## src/rtl/day_clock_pkg.sv

```systemverilog
// day_clock_pkg: shared constants, types and helpers for the day_clock time base.
//   TW_DEF / DW_DEF : default minute / day counter widths
//   minute_t, day_t : default-width minute and day types
//   last_minute()   : last minute index of a day for a given period (0 => 2^tw)
package day_clock_pkg;

    localparam int TW_DEF = 11;
    localparam int DW_DEF = 8;

    typedef logic [TW_DEF-1:0] minute_t;
    typedef logic [DW_DEF-1:0] day_t;

    // Returns period-1, or 2^tw-1 when period is 0. The result is one bit wider
    // than any tw <= 31 so callers can size-cast it to TW+1 bits without loss.
    function automatic logic [32:0] last_minute(input logic [31:0] period,
                                                input int unsigned tw);
        logic [32:0] r;
        if (period == '0) r = (33'd1 << tw) - 33'd1;
        else              r = {1'b0, period} - 33'd1;
        return r;
    endfunction

endpackage

```

## src/rtl/day_clock_tick_gen.sv

```systemverilog
// tick_gen: minute prescaler.
//   clk, rst_n : clock, synchronous active-low reset
//   en         : advance the prescaler
//   clr        : restart the prescaler phase (takes priority over en)
//   tick       : high in an enabled cycle where the prescaler sits at PRESCALE-1
module tick_gen #(
    parameter int PRESCALE = 1
) (
    input  logic clk,
    input  logic rst_n,
    input  logic en,
    input  logic clr,
    output logic tick
);

    localparam int CW = (PRESCALE > 1) ? $clog2(PRESCALE) : 1;
    localparam logic [CW-1:0] TOP = CW'(PRESCALE - 1);

    logic [CW-1:0] cnt_q, cnt_d;

    // A cleared cycle never ticks, so the caller need not mask it again.
    assign tick = en && !clr && (cnt_q == TOP);

    always_comb begin
        cnt_d = cnt_q;
        if (clr)     cnt_d = '0;
        else if (en) cnt_d = (cnt_q == TOP) ? '0 : cnt_q + 1'b1;
    end

    always_ff @(posedge clk) begin
        if (!rst_n) cnt_q <= '0;
        else        cnt_q <= cnt_d;
    end

endmodule

```

## src/rtl/day_clock.sv

```systemverilog
// day_clock: programmable minute/day time base with alarm channels.
//   clk, rst_n  : clock, synchronous active-low reset
//   en          : count enable (freezes prescaler and counters when low)
//   period      : minutes per day, 0 means 2^TW
//   load        : overwrite minute with load_val (clamped to 0 if beyond the day)
//   alarm_time  : per-channel alarm minute; alarm_en: per-channel enable
//   minute, day : current minute of day, days elapsed (wraps)
//   tick        : pulse when a minute tick advanced the count
//   day_end     : pulse on minute wrap to 0
//   alarm_hit   : per-channel pulse when the count lands on alarm_time
module day_clock
    import day_clock_pkg::*;
#(
    parameter int TW       = 11,
    parameter int DW       = 8,
    parameter int PRESCALE = 1,
    parameter int NALARM   = 2
) (
    input  logic                       clk,
    input  logic                       rst_n,
    input  logic                       en,
    input  logic [TW-1:0]              period,
    input  logic                       load,
    input  logic [TW-1:0]              load_val,
    input  logic [NALARM-1:0][TW-1:0]  alarm_time,
    input  logic [NALARM-1:0]          alarm_en,
    output logic [TW-1:0]              minute,
    output logic [DW-1:0]              day,
    output logic                       tick,
    output logic                       day_end,
    output logic [NALARM-1:0]          alarm_hit
);

    typedef logic [TW:0] ext_t;

    logic              ptick;
    ext_t              last;
    logic              at_last;
    logic              load_ok;
    logic [TW-1:0]     next_min;

    logic [TW-1:0]     minute_q, minute_d;
    logic [DW-1:0]     day_q, day_d;
    logic              tick_q, tick_d;
    logic              day_end_q, day_end_d;
    logic [NALARM-1:0] hit_q, hit_d;

    tick_gen #(.PRESCALE(PRESCALE)) u_tick_gen (
        .clk   (clk),
        .rst_n (rst_n),
        .en    (en),
        .clr   (load),
        .tick  (ptick)
    );

    // Compared one bit wider so period=0 (2^TW minutes) needs no special case,
    // and a minute already beyond a freshly lowered period wraps on the next tick.
    assign last     = ext_t'(last_minute(32'(period), TW));
    assign at_last  = {1'b0, minute_q} >= last;
    assign load_ok  = {1'b0, load_val} <= last;
    assign next_min = at_last ? '0 : minute_q + 1'b1;

    always_comb begin
        minute_d  = minute_q;
        day_d     = day_q;
        tick_d    = 1'b0;
        day_end_d = 1'b0;
        if (load) begin
            minute_d = load_ok ? load_val : '0;
        end else if (ptick) begin
            minute_d = next_min;
            tick_d   = 1'b1;
            if (at_last) begin
                day_d     = day_q + 1'b1;
                day_end_d = 1'b1;
            end
        end
    end

    // ptick is already suppressed in load cycles.
    for (genvar i = 0; i < NALARM; i++) begin : g_alarm
        assign hit_d[i] = ptick && alarm_en[i] && (next_min == alarm_time[i]);
    end

    always_ff @(posedge clk) begin
        if (!rst_n) begin
            minute_q  <= '0;
            day_q     <= '0;
            tick_q    <= 1'b0;
            day_end_q <= 1'b0;
            hit_q     <= '0;
        end else begin
            minute_q  <= minute_d;
            day_q     <= day_d;
            tick_q    <= tick_d;
            day_end_q <= day_end_d;
            hit_q     <= hit_d;
        end
    end

    assign minute    = minute_q;
    assign day       = day_q;
    assign tick      = tick_q;
    assign day_end   = day_end_q;
    assign alarm_hit = hit_q;

endmodule
```

## config.mk

```make
export PLATFORM = ihp-sg13g2
export DESIGN_NAME = day_clock
export DESIGN_NICKNAME = d
export VERILOG_FILES = /design/src/rtl/day_clock_pkg.sv /design/src/rtl/day_clock_tick_gen.sv /design/src/rtl/day_clock.sv
export SDC_FILE = /design/constraint.sdc
export NUM_CORES = 1
export LEC_CHECK = 0
export ABC_CLOCK_PERIOD_IN_PS = 4500
export BUFFER_PORTS_ARGS = -buffer_cell sg13g2_buf_2
export CORE_MARGIN = 20
export CORE_UTILIZATION = 59
export DETAILED_ROUTE_END_ITERATION = 8
export PLACE_DENSITY_LB_ADDON = 0.3
export SLEW_MARGIN = 10
export SYNTH_ARGS = -nofsm -noshare
export SYNTH_HDL_FRONTEND = slang
export SYNTH_SLANG_ARGS = --single-unit
```

## constraint.sdc

```tcl
create_clock -name clk -period 4.5 [get_ports clk]
set_input_delay 0.225 -clock clk [delete_from_list [all_inputs] [get_ports clk]]
set_output_delay 0.225 -clock clk [all_outputs]
set_load 0.03 [all_outputs]
```

==> results of run 1 <==
final cells by class:
type / count / share of cell area
Inverter: 30 / 0.0263
Sequential cell: 23 / 0.181
Clock buffer: 5 / 0.0117
Clock inverter: 1 / 0.000876
Timing Repair Buffer: 95 / 0.132
Multi-Input combinational cell: 380 / 0.621
Tie cell: 23 / 0.0269
per-layer routing:
metal / vias to the layer above / track usage
Metal3: 132 / 0.140
Metal2: 1564 / 0.236
Metal4: 0 / 0
Metal1: 1830 / -
Metal5: - / 0
Yosys cell counts (14+ instances only):
master and instances:
nand3b_1 14, a21oi_1 40, nand3_1 34, a22oi_1 15, nor2_1 43, nand2_1 37
buf_1 28, o21ai_1 42, and2_1 14, xor2_1 16, inv_1 30, dfrbpq_1 23
nor3_1 21, a221oi_1 14
flip-flops by register name, indices dropped and copies added (netlist names):
name	cells
day_end	1
alarm_hit	2
minute	11
day	8
tick	1
worst max path at each step:
stage                   start  slack, ns      endpoint  depth (start not counted)
finish              period[2]       2.10  alarm_hit[1]                         13
global route        period[2]       1.94  alarm_hit[1]                         13
CTS                 period[2]       2.15  alarm_hit[1]                         13
detailed placement  period[2]       1.96  alarm_hit[1]                         13
global placement    period[2]       2.09  alarm_hit[1]                         13
floorplan           period[0]       2.45  alarm_hit[1]                         14
logic make-up after synthesis:
group / after synthesis / share of synthesized area
other: 1 / 0.00131
DFF: 23 / 0.203
AOI/OAI and AO/OA: 121 / 0.224
and+or+nand+nor: 225 / 0.379
buffers and inverters: 68 / 0.100
muxes: 6 / 0.0196
xor gates and xnor gates: 28 / 0.0732
worst max-delay path: stages:
cell	delay, ns
buf_2	0.08
buf_1	0.13
or3_1	0.26
nor4_2	0.33
mux2_1	0.23
nor3_1	0.10
or2_1	0.11
nand4_1	0.18
and2_1	0.22
buf_1	0.17
nor4_1	0.21
o21ai_1	0.12
nor4_2	0.09
power by group:
group	total [W]	internal, W	switching [W]
Combinational	0.000142	0.0000554	0.0000869
Sequential	0.000288	0.000283	0.00000512
Clock	0.0000863	0.0000416	0.0000446
Total	0.000517	0.000380	0.000137
through the flow:
stage / area, um^2 / setup slack (ns) / utilization / cells
after CTS: 6220 / 2.15 / 0.710 / 557
after detailed placement: 6140 / 1.96 / 0.701 / 551
after global placement: 6140 / 2.09 / 0.701 / 551
after floorplan: 5710 / 2.45 / - / 494
after global routing: 6220 / 1.94 / 0.710 / 557
final: 6220 / 2.10 / 0.710 / 557
==> impl_metrics.toml, run 1 <==
[clock_tree]
cts_root_buf = "buf_4"
cts_hold_buf = 0
clk_pin_slew_ns = 0.05
cts_buffer_depth = 2
clk_latency_ns = 0.19
postCtsResizedCells = 0
cts_tree = "built"
htree_levels = 2
numCtsBuffers = 5
post_cts.repair.setup_buffers = 0
cts.sinks = 23

[route]
metal2_length_mm = 6.71
drtAntennaViolNets = 0
wl_mm = 12.9
wl_metal4_um = 600
vias = 3526
drcViolationCount = 0
drtIter0Drc = 277
drt_first_pass_iters = 4
viasPerCell = 6.33
top_layer_used = "Metal4"
wl_per_cell_um = 23.1
dr_wl_metal3_mm = 5.54

[synthesis]
ys_seq_area_frac = 0.203
ys.warnings.count = 1
ys_types = 34
synth_top_cell_by_area = "dfrbpq_1"
synth_top_cell_area_share = 0.203
ys.flop_type = "dfrbpq_1"
mappedNetlistArea_mm2 = 0.00555
synth-seq-cells = 23
syn_avg_cell_area_um2 = 11.8
synthTopCellsByArea = "dfrbpq_1 20%, o21ai_1 6.9%, a21oi_1 6.5%"
syn_inst = 472

[timing]
drv_slew = 0
slew_headroom = 0.857
period_share = 0.534
setup_viol_count_final = 0
tns_ns = 0
rsz0062_at_grt = "no"
timing.hold.ws_ns = 0.241
fin_crit_ns = 2.40
worst_pin_slew_ns = 0.359
drv_fanout = 0
fin_skew_ns = 0.00414
timing.fmax_mhz = 416
hold_viol = 0

[die]
fp.dieArea_mm2 = 0.0188
rows = 24
nWellTaps = 0
initial_core_util = 0.634
die_x_um = 137
design.core.area_mm2 = 0.00875
die_height_um = 137
ioPinCount = 73

[power]
power_leakage_nw = 181
total_power_w = 0.000517
powerDensity_mw_per_mm2 = 83.1
irDropWorstVdd_uv = 1320

[worst_hold_path]
hold_start = "load_val[1]"
hp-class = "primary input to flop"
hold_end = "minute[1]"
hold_depth = 3

[placed_design]
numPortBuffers = 72
gp_congestion = 0.527
dp_hpwl_mm = 10.9

[worst_setup_path]
timing.rr.end = "day[7]"
regToRegSetupSlack_ns = 2.36
r2r-start = "minute[2]"
setup.worst_path.start_class = "primary input"
cp_data_arrival_time_ns = 2.46
path_max_fanout = 8
critPathRequiredTime_ns = 4.56
critPathKind = "primary input to flop"
r2r_cells = 11
crit_path_end_kind = "flop"

[final_layout]
multi_input_area_mm2 = 0.00386
area_growth_pct = 12.0
diodes = 0
layout.nets = 608
fillers = 477
final_common_cell = "buf_2"
drive_above_1_share = 0.158
regArea_mm2 = 0.00113
mostFrequentLayoutCells = "72 x buf_2, 43 x nor2_1, 42 x o21ai_1"

[grt]
antenna_found_initial = 0
grt_pass1_vias = 3368
grt_pass1_wl_mm = 20.6
grt_max_degree = 9
track_usage = 0.0912
overflow = 0

[run]
drv_cap = 0

[status]
status = "completed"
Note: power is estimated with default switching activity, not from simulation.
==> run 2, diff against run 1 <==
Settings changed: ABC_CLOCK_PERIOD_IN_PS 4500 to 2300, CORE_UTILIZATION 59 to 58.
Clock period 4.5 ns to 2.3 ns, I/O delays scaled along.
==> run 2 against run 1 <==
- register-to-register slack worse by 2.1 ns
- total power increased by 98%
- combinational power is 97% higher
- critical endpoint is now alarm_hit[0]
- largest power group unchanged
==> impl_metrics.toml, run 2 (synthesized netlist as in run 1, its figures left out) <==
[route]
drtIter0Drc = 297
wl_mm = 13.3
metal2_length_mm = 6.89
dr_wl_metal3_mm = 5.57
drtAntennaViolNets = 0
drcViolationCount = 0
viasPerCell = 6.56
drt_first_pass_iters = 5
wl_per_cell_um = 23.7
vias = 3702
wl_metal4_um = 890

[status]
status = "completed"

[final_layout]
mostFrequentLayoutCells = "73 x buf_2, 43 x nor2_1, 42 x o21ai_1"
diodes = 0
drive_above_1_share = 0.158
layout.nets = 615
final_area_mm2 = 0.00627
area_growth_pct = 12.9
largest_register_ffs = 11
utilization = 0.681
final_common_cell = "buf_2"

[worst_hold_path]
hp-class = "primary input to flop"
hold_start = "load_val[8]"
hold_depth = 3

[timing]
slew_headroom = 0.856
tns_ns = 0
drv_slew = 0
period_share = 0.904
hold_viol = 0
rsz0062_at_grt = "no"
layout_setup_ws_ns = 0.222
worst_pin_slew_ns = 0.360
setup_viol_count_final = 0
fin_skew_ns = 0.00740
drv_fanout = 0
fin_crit_ns = 2.08
timing.fmax_mhz = 481

[grt]
grt_pass1_vias = 3526
use_metal2 = 0.251
grt.busiest_layer = "Metal2"
grt_util_metal3 = 0.140
grt_pass1_wl_mm = 21.5
track_usage = 0.0947
grt_use_metal4 = 0.00221
overflow = 0
antenna_found_initial = 0
grt_max_degree = 9

[worst_setup_path]
setup.worst_path.start_class = "flop"
cp_num_buf_inv = 1
path_max_fanout = 7
startpoint = "minute[2]"
critPathTopFamily = "simple AND/OR/NAND/NOR gates"
r2r-start = "minute[2]"
cp_data_arrival_time_ns = 2.13
cp_cell_sequence = "nand3_1, o21ai_1, a21oi_1, nor4_2, nand4_1, a21oi_2, and2_1, buf_1, a22oi_1, nor2b_1, nor4_1"
critPathRequiredTime_ns = 2.35
crit_slowest_cell = "dfrbpq_1"
crit_cells = 11
critPathKind = "flop to flop"
max_stage_delay_ns = 0.27
crit_path_end_kind = "flop"
r2r_cells = 11

[clock_tree]
htree_levels = 2
numCtsBuffers = 5
cts.sinks = 23
cts_root_buf = "buf_4"
clk_pin_slew_ns = 0.05
cts_hold_buf = 0
post_cts.repair.setup_buffers = 0
cts_tree = "built"
clk_latency_ns = 0.19
postCtsResizedCells = 0
cts_buffer_depth = 2

[die]
design.core.area_mm2 = 0.00921
rows = 25
ioPinCount = 73
initial_core_util = 0.603
die_height_um = 138
nWellTaps = 0
die_x_um = 138
fp.dieArea_mm2 = 0.0190

[placed_design]
dp_hpwl_mm = 11.2
dpl-instance-area_mm2 = 0.00619
preCtsSetupSlack_ns = 0.119
numPortBuffers = 72
gp_congestion = 0.525

[power]
p_int_w = 0.000744
irDropWorstVdd_uv = 1640
combPwrFrac = 0.274
power_leakage_nw = 207
clkPwrFrac = 0.173
total_power_w = 0.00102
net-switching-power_w = 0.000277
powerDensity_mw_per_mm2 = 163
seq_power_share = 0.552
switching_share = 0.271

[run]
drv_cap = 0
## run 2: cell count changes in the layout (fill, tap and decap cells not counted)
cell   previous run  this run
buf_1            23        29
buf_2            72        73
## run 2: path summary, 6_finish.rpt
kind	end	slack (ns)
setup / recovery	alarm_hit[0]	0.22
hold / removal	minute[8]	0.13
setup reg to reg	alarm_hit[0]	0.22
hold reg to reg	day[7]	0.33
## run 2: power groups by stage
stage,clock (W),sequential [W],combinational [W]
after floorplan,0,0.000574,0.000185
after global placement,0,0.000571,0.000265
after detailed placement,0,0.000572,0.000274
after CTS,0.000181,0.000564,0.000275
after global routing,0.000193,0.000565,0.000308
final,0.000177,0.000564,0.000280
## run 2: per-layer routing
layer | vias up | part of all wire
Metal1 | 1840 | -
Metal2 | 1681 | 0.52
Metal3 | 181 | 0.42
Metal4 | 0 | 0.067
Metal5 | - | 0
## run 2: area by class of cell
class                           count  area, um^2
Clock buffer                        5        72.6
Clock inverter                      1        5.44
Fill cell                         503        2940
Inverter                           30         163
Multi-Input combinational cell    380        3860
Sequential cell                    23        1130
Tie cell                           23         167
Timing Repair Buffer              102         873
## run 2: tightest hold or removal path: cells and delay by family
family / cells / cell delay [ns]
buffers and inverters: 1 / 0.07
AND/OR/NAND/NOR: 1 / 0.05
AO/OA/AOI/OAI: 1 / 0.05
## run 2: stage by stage
step	cells	hold slack [ns]
2_1_floorplan	494	0.220
3_3_place_gp	558	0.311
3_5_place_dp	558	0.321
4_1_cts	564	0.124
5_1_grt	564	0.129
6_report	564	0.130
